### config.mk
export PLATFORM = asap7
export DESIGN_NAME = hazard_stall_ctrl
export DESIGN_NICKNAME = d
export VERILOG_FILES = /design/src/rtl/hazard_stall_ctrl.sv
export SDC_FILE = /design/constraint.sdc
export NUM_CORES = 1
export LEC_CHECK = 0
export ABC_AREA = 0
export BUFFER_PORTS_ARGS = -buffer_cell BUFx3_ASAP7_75t_R
export CAP_MARGIN = 10
export CORE_UTILIZATION = 40
export CORNER = WC
export CTS_BUF_LIST = BUFx16f_ASAP7_75t_R
export CTS_CLUSTER_DIAMETER = 5
export DETAILED_ROUTE_END_ITERATION = 10
export GPL_TIMING_DRIVEN = 0
export PLACE_DENSITY = 0.65
export SYNTH_ARGS = -nofsm -noshare
export SYNTH_HDL_FRONTEND = slang
export SYNTH_SLANG_ARGS = --single-unit
### constraint.sdc
# times in ps, capacitances in fF
create_clock -name clk_i -period 430 [get_ports clk_i]
set_input_delay 64.5 -clock clk_i [delete_from_list [all_inputs] [get_ports clk_i]]
set_output_delay 64.5 -clock clk_i [all_outputs]
set_load 0.5 [all_outputs]
### src/rtl/hazard_stall_ctrl.sv
// Pipeline sequencing controller: load-use interlock, branch/jump flush and
// dcache-miss freeze, with saturating stall/flush counters and a sticky miss timeout.
module hazard_stall_ctrl #(
    parameter int unsigned CNT_W       = 16,
    parameter int unsigned MEM_TIMEOUT = 255
) (
    input  logic             clk_i,
    input  logic             rst_i,
    input  logic             idex_memread_i,
    input  logic [4:0]       idex_rtaddr_i,
    input  logic [4:0]       ifid_rsaddr_i,
    input  logic [4:0]       ifid_rtaddr_i,
    input  logic             branch_taken_i,
    input  logic             jump_i,
    input  logic             dcache_stall_i,
    output logic             pc_write_o,
    output logic             ifid_write_o,
    output logic             ifid_flush_o,
    output logic             idex_bubble_o,
    output logic             freeze_o,
    output logic [CNT_W-1:0] stall_cnt_o,
    output logic [CNT_W-1:0] flush_cnt_o,
    output logic             err_o
);

    localparam int unsigned TMR_W = (MEM_TIMEOUT < 2) ? 1 : $clog2(MEM_TIMEOUT + 1);
    localparam logic [TMR_W-1:0] TMR_MAX = TMR_W'(MEM_TIMEOUT);

    localparam logic [1:0] ST_RUN     = 2'd0;
    localparam logic [1:0] ST_LDSTALL = 2'd1;
    localparam logic [1:0] ST_MEMWAIT = 2'd2;

    logic [1:0]       state_q, state_d;
    logic [TMR_W-1:0] timer_q, timer_d;
    logic [CNT_W-1:0] stall_cnt_q, flush_cnt_q;
    logic             err_q;

    logic load_use;
    logic load_use_eff;
    logic redirect;
    logic stall_inc;
    logic flush_inc;
    logic err_set;

    // Raw load-use hazard between the load in EX and the sources of ID
    always_comb begin
        load_use = idex_memread_i
                 && (idex_rtaddr_i != 5'd0)
                 && ((idex_rtaddr_i == ifid_rsaddr_i) || (idex_rtaddr_i == ifid_rtaddr_i));
        redirect = branch_taken_i || jump_i;
        // ID was held for one cycle already; the same hazard must not stall again
        load_use_eff = load_use && (state_q != ST_LDSTALL);
    end

    // Next-state and control outputs
    always_comb begin
        state_d       = state_q;
        timer_d       = timer_q;
        pc_write_o    = 1'b1;
        ifid_write_o  = 1'b1;
        ifid_flush_o  = 1'b0;
        idex_bubble_o = 1'b0;
        freeze_o      = 1'b0;
        stall_inc     = 1'b0;
        flush_inc     = 1'b0;
        err_set       = 1'b0;

        if (dcache_stall_i) begin
            freeze_o     = 1'b1;
            pc_write_o   = 1'b0;
            ifid_write_o = 1'b0;
            stall_inc    = 1'b1;
            state_d      = ST_MEMWAIT;
            case (state_q)
                ST_MEMWAIT: timer_d = (timer_q == TMR_MAX) ? timer_q : timer_q + TMR_W'(1);
                default:    timer_d = TMR_W'(1);
            endcase
            err_set = (timer_d == TMR_MAX);
        end else begin
            // RUN, LDSTALL and the MEMWAIT release cycle share the same decode
            case (state_q)
                ST_RUN, ST_LDSTALL, ST_MEMWAIT: begin
                    if (load_use_eff) begin
                        pc_write_o    = 1'b0;
                        ifid_write_o  = 1'b0;
                        idex_bubble_o = 1'b1;
                        stall_inc     = 1'b1;
                        state_d       = ST_LDSTALL;
                    end else begin
                        ifid_flush_o = redirect;
                        flush_inc    = redirect;
                        state_d      = ST_RUN;
                    end
                end
                default: state_d = ST_RUN;
            endcase
        end
    end

    // State, timer, saturating counters and sticky error
    always_ff @(posedge clk_i or negedge rst_i) begin
        if (!rst_i) begin
            state_q     <= ST_RUN;
            timer_q     <= '0;
            stall_cnt_q <= '0;
            flush_cnt_q <= '0;
            err_q       <= 1'b0;
        end else begin
            state_q <= state_d;
            timer_q <= timer_d;
            if (stall_inc && (stall_cnt_q != {CNT_W{1'b1}})) begin
                stall_cnt_q <= stall_cnt_q + CNT_W'(1);
            end
            if (flush_inc && (flush_cnt_q != {CNT_W{1'b1}})) begin
                flush_cnt_q <= flush_cnt_q + CNT_W'(1);
            end
            if (err_set) begin
                err_q <= 1'b1;
            end
        end
    end

    always_comb begin
        stall_cnt_o = stall_cnt_q;
        flush_cnt_o = flush_cnt_q;
        err_o       = err_q;
    end

endmodule

======== Word level (Yosys, flattened, before mapping) ========
Index checks and enable logic that the tools add are counted.
storage, ports and cells
  output and inout bits ................... 38
  logic and storage cells ................. 45
  input bits .............................. 21
  register bits after elaboration ......... 43
operators by class
  $add $sub $neg .......................... 3
  mux-type cells .......................... 18
  equality and inequality tests ........... 9
  reduce and logical (&&, ||, !) cells .... 10
operator list
  operator                                               count
  adder 16 x 1 -> 16 bit, second input constant          2
  inequality test 16 bit, second input constant          2
  two-way mux 8 bit                                      3
  equality test 8 bit, second input constant             2
  two-way mux 1 bit                                      13
  equality test 5 bit                                    2
  adder 8 x 1 -> 8 bit, second input constant            1
  logical AND 1 bit                                      5
  nonzero test 5 bit                                     1
  two-way mux 2 bit                                      2
  OR reduction 3 bit                                     1
  equality test 2 x 1 -> 1 bit, second input constant    1
  equality test 2 bit, second input constant             1
  zero test 2 bit                                        1
  logical OR 1 bit                                       2
  inequality test 2 x 1 -> 1 bit, second input constant  1

======== Depth between registers and ports, before layout ========
Gate-level depths: netlist of the first run.
  depth in word-level cells ............... 8
  gate-level depth with buffers ........... 8
  gate-level depth less buffers ........... 6

======== Worst setup path after synthesis of the first run ========
Ideal clock, no wire load.
  path kind ............................... reg2reg
  start ................................... register stall_cnt_q[8] (netlist: stall_cnt_o[8])
  end ..................................... register stall_cnt_q[11] (netlist: stall_cnt_o[11])
  buffers on the path ..................... 0
  arrival ................................. 458.1 ps
  stages on the path, launching flop included .. 7
  library setup time ...................... 37.2 ps
  slack ................................... -65.3 ps
  required time ........................... 392.8 ps
  clock period less this slack ............ 495.3 ps
  path through ............................ DFFASRHQNx1 -> OR4x1 -> OR4x1 -> OR4x1 -> OAI21x1 -> OR5x1 -> XNOR2x1
on the way
  cells in the longest elaborated chain, start to end .. 2
  elaborated cells on any way between the ends .. 3
  those cells by class .................... 1 x add/sub; 1 x eq/ne; 1 x reduce/logical
ends and longest elaborated chain
  item                                                                            RTL line  text
  start: declaration                                                              35        logic [CNT_W-1:0] stall_cnt_q, flush_cnt_q;
  start signal: assignment                                                        112       stall_cnt_q <= stall_cnt_q + CNT_W'(1);
  parallel branches: the longest is 2 deep, another holds adder 16 x 1 -> 16 bit  n/a
Parallel ways; which one is timed is not known.
A chain may end at the register's enable or synchronous reset.

======== Worst setup path after layout of the first run ========
  start ................................... register stall_cnt_q[2] (netlist: stall_cnt_o[2])
  end ..................................... register stall_cnt_q[12] (netlist: stall_cnt_o[12])
Same word-level chain as after synthesis.

==> results of run 1 <==
==> logic make-up after synthesis <==
kind of cell,count (synthesis)
XOR/XNOR,34
AO/OA/AOI/OAI,37
AND/OR/NAND/NOR,72
flip-flops,43
buffers and inverters,46
other,1
==> worst paths after layout <==
kind | end | cells after the start | slack (ps) | startpoint
hold / removal | state_q[1] | 1 | 24 | dcache_stall_i
setup / recovery | stall_cnt_o[12] | 7 | -49 | stall_cnt_o[2]
max in group asynchronous | flush_cnt_o[3] | 1 | 339 | rst_i
hold reg to reg | err_o | 2 | 100 | err_o
min in group asynchronous | timer_q[4] | 1 | 46 | rst_i
setup reg to reg | stall_cnt_o[12] | 7 | -49 | stall_cnt_o[2]
==> final cells by class <==
class                   count  area, um^2  share of cell area (%)
multi-input cells         144        16.9                    33.8
flip-flops and latches     43        16.3                    32.6
repair buffers            106        8.84                    17.7
well taps                  68        1.98                    3.96
tie cells                  43        1.88                    3.76
inverters                  41        1.79                    3.58
clock buffers               5        1.60                    3.21
plain buffers               5       0.510                    1.02
clock inverters             3       0.204                   0.408
==> state kept, by name, summed over array words and instances, names as in the netlist <==
signal,cells
stall_cnt_o,16
err_o,1
state_q,2
timer_q,8
flush_cnt_o,16
==> power by group through the flow <==
stage	sequential (W)	combinational [W]	clock (W)
after global routing	0.000118	0.000150	0.000106
after global placement	0.000127	0.000105	0
final	0.000117	0.000142	0.000102
after CTS	0.000117	0.000136	0.000103
after detailed placement	0.000128	0.000106	0
after floorplan	0.000124	0.0000661	0
==> worst register-to-register path: stages (launching register included) <==
cell and delay, ps:
DFFASRHQNx1 94, OR4x1 71, OR4x1 76, OR4x1 81, BUFx3 40, OAI21x1 18, OR3x1 36, XNOR2x2 33
==> what timing repair did <==
action / in CTS / in global routing
endpoints found under the setup margin: 31 / 31
resized for setup: 11 / 1
cloned: 1 / 0
setup buffers: 37 / 11
pin swaps: 25 / 16
==> stage by stage <==
stage	total power [W]	cell area (um^2)
global placement	0.000232	44.1
CTS	0.000356	49.1
detailed placement	0.000233	44.1
global route	0.000374	50.0
floorplan	0.000190	37.1
finish	0.000361	50.0
==> per-layer routing <==
layer | vias up | share of wire (%) | track usage, %
M1 | 1028 | - | -
M2 | 1477 | 37 | 15.4
M7 | - | 0 | 0
M4 | 30 | 8.9 | 2.43
M3 | 127 | 49 | 14.1
M6 | 0 | 0 | 0
M5 | 0 | 4.1 | 2.28
==> layout by cell type, fill, tap and decap left out, drive strengths merged <==
cell type / synthesis / final
BUF: 5 / 116
INV: 41 / 44
DFFASRHQN: 43 / 43
TIEHI: 1 / 43
XNOR2: 34 / 34
OR3: 18 / 18
OR4: 16 / 16
OA21: 13 / 13
NOR2: 12 / 12
OAI21: 7 / 8
AO21: 8 / 8
AOI21: 6 / 6
OR5: 5 / 5
AND2: 5 / 5
OR2: 5 / 5
AND3: 3 / 3
AND5: 2 / 2
AND4: 2 / 2
NAND2: 2 / 2
NOR3: 2 / 2
OA211: 1 / 1
AOI22: 1 / 1
OAI22: 1 / 1
==> Yosys cell counts <==
cell / instances
DFFASRHQNx1: 43
INVx1: 41
XNOR2x2: 26
OR3x1: 17
OA21x2: 13
NOR2x1: 12
OR4x1: 10
AO21x1: 8
XNOR2x1: 8
OAI21x1: 7
AOI21x1: 6
OR4x2: 6
AND2x2: 5
OR2x2: 5
OR5x1: 5
AND3x1: 3
BUFx2: 3
AND4x1: 2
AND5x1: 2
NAND2x1: 2
NOR3x1: 2
AOI22x1: 1
BUFx3: 1
BUFx6f: 1
OA211x2: 1
OAI22x1: 1
OR3x2: 1
TIEHIx1: 1
==> impl_metrics.tcl, run 1 <==
set metrics [dict create \
    grt_start_max_net_pins 44 \
    synth-simple-area-share_pct 20.0 \
    max_cap_viol_count 0 \
    path_cells "OR4x1, OR4x1, OR4x1, BUFx3, OAI21x1, OR3x1, XNOR2x2" \
    grt_use_total_pct 7.00 \
    root_buffer "BUFx16f" \
    initial_utilization_pct 41.0 \
    drt.antenna.violating_nets 0 \
    cts_tree "done" \
    synth_area_leaders "DFFASRHQNx1 (46%), XNOR2x2 (12%), INVx1 (5.1%)" \
    cpLargestDelayFamily "simple AND/OR/NAND/NOR gates" \
    io_buffers 58 \
    worst_setup_path_start_kind "register" \
    outcome "complete, but fails checks" \
    drtIter0Drc 43 \
    sw_frac_of_total_pct 29.8 \
    arrival_ps 504 \
    wl_m4_um 64 \
    insertedDiodeCount 0 \
    synth_top_area_share_pct 46.4 \
    slowest_stage "DFFASRHQNx1" \
    drt_pass1_iterations 4 \
    yosys.area_share.xor_xnor_pct 15.9 \
    dp.cells 401 \
    cts_max_level 2 \
    design.core.area_um2 85.8 \
    tightest_slew_ps 205 \
    fmax_ghz 2.09 \
    fin_util_pct 58.3 \
    cpPeakStageDelay_ps 94 \
    ys_seq_area_share_pct 46.4 \
    ys_ff_latch 43 \
    synth_compound_area_share_pct 11.2 \
    path_class "register to register" \
    wl_per_cell_um 1.58 \
    drive_gt1_share_pct 46.4 \
    ctsLongestPathBuffers 2 \
    intPower_w 0.000253 \
    yosysWarnings 1 \
    hp-class "input port to register" \
    min_period_ps 479 \
    die_width_um 11.4 \
    critPathMaxFanout 4 \
    wirelength_um 723 \
    p_leak_nw 571 \
    hpwl_um 493 \
    clkTransAtPathRegs_ps 16 \
    skew_ps 3.74 \
    nNetsFinal 410 \
    hold_viol 0 \
    syn_avg_cell_area_um2 0.151 \
    period_share_pct 111 \
    m3WireLength_um 356 \
    rows 34 \
    synth_cells 233 \
    synthAdderAreaFrac_pct 0 \
    setup_viol 29 \
    remaining_drc_errors 0 \
    cp.required_ps 455 \
    yosys.cell_types.count 28 \
    rsz0062_at_grt "yes" \
    synth_comb_area_leader "simple AND/OR/NAND/NOR gates" \
    fill_cells 466 \
    clkPwrFrac_pct 28.2 \
    seqPwrFrac_pct 32.4 \
    ctsHoldBuffers 0 \
    fin_setup_tns_ps -1001 \
    cts_made_buffers 5 \
    crit_buf_inv 1 \
    place_ws_ps -95.1 \
    final_cell_count_no_fill 458 \
    die_h_um 11.4 \
    place.gp.congestion 0.543 \
    whs_ps 24.1 \
    grt_pass1_wl_um 1150 \
    cts_sinks 43 \
    vias_per_cell 5.81 \
    max_slew_margin_pct 35.9 \
    peakVddDrop_mv 3.05 \
    die_area_um2 129 \
    maxSlewViolCount 0 \
    m2Wirelength_um 271 \
    areaGrowthSynthToFinish_pct 42.5 \
    clk_latency_ps 56 \
    grt_pass1_vias 2487 \
    grt_remaining_overflow 0 \
    num_vias 2662 \
    syn_area_um2 35.1 \
    worst_slack_ps -49.3 \
    violations "negative setup slack" \
    cpMostUsedCell "OR4x1" \
    synth_top_cell_by_area "DFFASRHQNx1" \
    boundaryPins 59 \
    combPwrFrac_pct 39.4 \
    end_kind "register" \
    power_switching_w 0.000108 \
    power.density_nw_per_um2 7210 \
]
Power figures use the tool's default switching activity.
==> run 2, diff against run 1 <==
- CORE_UTILIZATION: 40 -> 50
- PLACE_DENSITY: 0.65 -> 0.78
- SETUP_SLACK_MARGIN: default -> 15.0
==> impl_metrics.tcl, run 2 (synthesis results as in run 1) <==
set metrics [dict create \
    drt.antenna.violating_nets 0 \
    min_period_ps 475 \
    remaining_drc_errors 0 \
    m3WireLength_um 410 \
    critPathMaxFanout 4 \
    grt_remaining_overflow 0 \
    whs_ps 23.0 \
    rsz0062_at_grt "yes" \
    cts_tree "done" \
    fin_util_pct 75.7 \
    design.core.area_um2 67.4 \
    wl_m4_um 69 \
    violations "negative setup slack" \
    boundaryPins 59 \
    worstHoldPathCells 1 \
    drt_pass1_iterations 3 \
    arrival_ps 499 \
    max_slew_margin_pct 39.1 \
    grt_use_total_pct 8.91 \
    ctsHoldBuffers 0 \
    max_cap_viol_count 0 \
    hp-class "input port to register" \
    placed_area_um2 43.9 \
    fill_cells 344 \
    tightest_slew_ps 195 \
    vias_per_cell 6.09 \
    ctsLongestPathBuffers 2 \
    rows 30 \
    areaGrowthSynthToFinish_pct 45.2 \
    root_buffer "BUFx16f" \
    cts_max_level 2 \
    drive_gt1_share_pct 47.6 \
    fin_setup_tns_ps -837 \
    wl_per_cell_um 1.72 \
    worst_slack_ps -44.7 \
    num_vias 2795 \
    outcome "complete, but fails checks" \
    stdcell_area_um2 51.0 \
    wirelength_um 791 \
    period_share_pct 110 \
    initial_utilization_pct 52.1 \
    insertedDiodeCount 0 \
    final_cell_count_no_fill 459 \
    die_h_um 10.4 \
    setup_viol 29 \
    cts_sinks 43 \
    nNetsFinal 419 \
    end_kind "register" \
    p_leak_nw 603 \
    final_cell_mix "BUFx3 (60), BUFx2 (49), DFFASRHQNx1 (43), TIEHIx1 (43), INVx1 (42)" \
    m2Wirelength_um 283 \
    multi_input_area_um2 17.0 \
    maxSlewViolCount 0 \
    cts_made_buffers 5 \
    place.gp.congestion 0.549 \
    dp.cells 393 \
    clk_latency_ps 56 \
    peakVddDrop_mv 2.63 \
    power.density_nw_per_um2 7070 \
    skew_ps 3.45 \
    path_class "register to register" \
    die_width_um 10.4 \
    layout_commonest_cell "BUFx3" \
    worst_setup_path_start_kind "register" \
    ff2ff_path_depth 6 \
    grt_start_max_net_pins 44 \
    hpwl_um 500 \
    fmax_ghz 2.11 \
    io_buffers 58 \
    grt_pass1_wl_um 1240 \
    seqCellArea_um2 16.3 \
    hold_viol 0 \
    drtIter0Drc 77 \
    grt_pass1_vias 2609 \
    clkTransAtPathRegs_ps 15 \
    die_area_um2 108 \
    cp.required_ps 454 \
]
==> run 2: per-stage QoR <==
stage                     total power [W]  setup WS (ps)
after global routing             0.000373          -53.3
after CTS                        0.000349          -49.3
final                            0.000361          -44.7
after floorplan                  0.000190          -62.4
after global placement           0.000231          -92.0
after detailed placement         0.000234          -95.3
==> run 2: path summary, 6_finish.rpt <==
kind / slack [ps] / start / to
worst max register to register: -45 / stall_cnt_o[2] / stall_cnt_o[5]
max in group asynchronous: 343 / rst_i / timer_q[4]
worst min register to register: 100 / timer_q[6] / timer_q[6]
worst max-delay path: -45 / stall_cnt_o[2] / stall_cnt_o[5]
worst min-delay path: 23 / dcache_stall_i / state_q[1]
min in group asynchronous: 44 / rst_i / flush_cnt_o[0]
==> run 2: layer usage <==
| layer | up-vias | share of wire [%] | GRT usage, % |
|---|---|---|---|
| M7 | - | 0 | 0 |
| M6 | 0 | 0 | 0 |
| M5 | 0 | 3.5 | 3.13 |
| M4 | 33 | 8.7 | 2.64 |
| M3 | 184 | 52 | 18.5 |
| M2 | 1532 | 36 | 19.2 |
| M1 | 1046 | - | - |
==> run 2: critical path, cell delays in order (launching register included) <==
cell,delay (ps)
DFFASRHQNx1,103
OR4x1,68
OR4x1,65
OR4x1,82
OA21x2,45
AND3x2,34
XNOR2x2,44
==> run 2: power breakdown <==
| group | switching, W | internal, W | leakage (nW) | total (W) |
|---|---|---|---|---|
| sequential | 0.0000134 | 0.000104 | 95.8 | 0.000117 |
| clock | 0.0000353 | 0.0000638 | 36.8 | 0.0000991 |
| combinational | 0.0000596 | 0.0000842 | 471 | 0.000144 |
==> run 2: timing repair <==
action,in CTS,in global routing
gates cloned,2,0
setup buffers,40,16
pin swaps,35,27
resized for setup,24,3
endpoints found under the setup margin,36,32
==> run 2: cell type report <==
cell class,instances,share of cell area [%]
multi-input cells,144,33.3
well taps,60,3.43
clock inverters,3,0.286
flip-flops and latches,43,32.0
clock buffers,5,3.14
repair buffers,115,19.7
inverters,41,3.54
tie cells,43,3.69
plain buffers,5,1.00
==> run 3, diff against run 2 <==
- CELL_PAD_IN_SITES_DETAIL_PLACEMENT: default -> 1
- CELL_PAD_IN_SITES_GLOBAL_PLACEMENT: default -> 2
- CORE_UTILIZATION: 50 -> 33
- PLACE_DENSITY: 0.78 -> default
- PLACE_DENSITY_LB_ADDON: default -> 0.1
==> impl_metrics.tcl, run 3 (synthesis results as in run 1) <==
set metrics [dict create \
    outcome "complete, but fails checks" \
    violations "negative setup slack" \
    rsz0062_at_grt "yes" \
    hold_viol 0 \
    cts_sinks 43 \
    cts_made_buffers 5 \
    grt_start_max_net_pins 44 \
    wirelength_um 780 \
    ctsHoldBuffers 0 \
    critPathMaxFanout 4 \
    max_cap_viol_count 0 \
    p_leak_nw 574 \
    min_period_ps 466 \
    tightest_slew_ps 203 \
    whs_ps 23.1 \
    grt_pass1_vias 2659 \
    hp-class "input port to register" \
    cpMostUsedCell "OR4x1" \
    die_width_um 12.3 \
    setup_viol 29 \
    grt_remaining_overflow 0 \
    wl_per_cell_um 1.68 \
    drtIter0Drc 66 \
    cpLargestDelayFamily "simple AND/OR/NAND/NOR gates" \
    end_kind "register" \
    layout_commonest_cell "BUFx3" \
    fill_cells 732 \
    cts_max_level 2 \
    crit_buf_inv 0 \
    skew_ps 3.35 \
    worst_slack_ps -35.7 \
    power.density_nw_per_um2 7060 \
    drt_pass1_iterations 2 \
    remaining_drc_errors 0 \
    initial_utilization_pct 34.3 \
    drive_gt1_share_pct 46.5 \
    total_power_w 0.000355 \
    ctsLongestPathBuffers 2 \
    die_h_um 12.3 \
    nNetsFinal 409 \
    path_class "register to register" \
    clkTransAtPathRegs_ps 17 \
    final_cell_mix "BUFx3 (66), DFFASRHQNx1 (43), TIEHIx1 (43), INVx1 (40), BUFx2 (40)" \
    cp.required_ps 455 \
    clk_latency_ps 56 \
    grt_pass1_wl_um 1260 \
    arrival_ps 490 \
    num_vias 2687 \
    io_buffers 58 \
    cts_tree "done" \
    fmax_ghz 2.15 \
    grt_use_total_pct 6.54 \
    boundaryPins 59 \
    insertedDiodeCount 0 \
    die_area_um2 152 \
    period_share_pct 108 \
    vias_per_cell 5.80 \
    areaGrowthSynthToFinish_pct 43.0 \
    drt.antenna.violating_nets 0 \
    path_cells "OR4x1, OR4x1, OR4x1, OA21x2, AND3x4, XNOR2x2" \
    design.core.area_um2 102 \
    worst_setup_path_start_kind "register" \
    cpPeakStageDelay_ps 92 \
    root_buffer "BUFx16f" \
    slowest_stage "DFFASRHQNx1" \
    maxSlewViolCount 0 \
    hpwl_um 526 \
    rows 37 \
    peakVddDrop_mv 2.55 \
    max_slew_margin_pct 36.6 \
    place.gp.congestion 0.516 \
]
## run 3: cell count changes in the layout (fill, tap and decap cells not counted), sizes merged
cell  before  now
BUF      125  115
## run 3: final timing paths
kind,startpoint,end,depth (start not counted),slack (ps)
setup / recovery,stall_cnt_o[7],stall_cnt_o[5],6,-36
min in group asynchronous,rst_i,stall_cnt_o[10],1,44
hold / removal,dcache_stall_i,state_q[1],1,23
max in group asynchronous,rst_i,timer_q[4],1,341
setup reg to reg,stall_cnt_o[7],stall_cnt_o[5],6,-36
hold reg to reg,timer_q[6],timer_q[6],1,98
## run 3: per-layer routing
metal  wire [um]  up-vias  GRT usage, %
M1             -     1029             -
M2           333     1524          15.9
M3           358      109          12.2
M4            65       25          2.30
M5            23        0          1.89
M6             0        0             0
M7             0        -             0
## run 3: layout make-up
| cell class | instances | area, um^2 | area share, % |
|---|---|---|---|
| Clock buffer | 5 | 1.60 | 3.19 |
| Sequential cell | 43 | 16.3 | 32.5 |
| Timing Repair Buffer | 105 | 8.73 | 17.4 |
| Inverter | 41 | 1.82 | 3.63 |
| Buffer | 5 | 0.510 | 1.02 |
| Multi-Input combinational cell | 144 | 17.0 | 33.9 |
| Tie cell | 43 | 1.88 | 3.74 |
| Tap cell | 74 | 2.16 | 4.30 |
| Clock inverter | 3 | 0.190 | 0.377 |
## run 3: power breakdown
group          switching (W)  internal (W)  total (W)
Sequential         0.0000123      0.000104   0.000116
Clock              0.0000369     0.0000643   0.000101
Combinational      0.0000563     0.0000803   0.000137
Total               0.000106      0.000249   0.000355
## run 3: stage by stage
| step | setup WS [ps] | utilization (%) | area (um^2) | setup TNS (ps) | cells |
|---|---|---|---|---|---|
| floorplan | -62.4 | - | 37.1 | -1119 | 275 |
| detailed placement | -103 | 43.2 | 44.3 | -2164 | 407 |
| CTS | -38.2 | 48.6 | 49.8 | -791 | 458 |
| global route | -49.8 | 49.0 | 50.2 | -1122 | 463 |
| finish | -35.7 | 49.0 | 50.2 | -716 | 463 |
| global placement | -103 | 43.2 | 44.3 | -2162 | 407 |
## run 3: what timing repair did
action                                  CTS  global route
pin swaps                                24            20
cloned                                    2             0
endpoints found under the setup margin   37            31
setup buffers                            41             5
gates resized for setup                  11             3
## run 3: worst reg2reg max path, stage by stage (launching register included)
cell,delay (ps)
DFFASRHQNx1,92
OR4x1,69
OR4x1,68
OR4x1,75
OA21x2,44
AND3x4,43
XNOR2x2,43
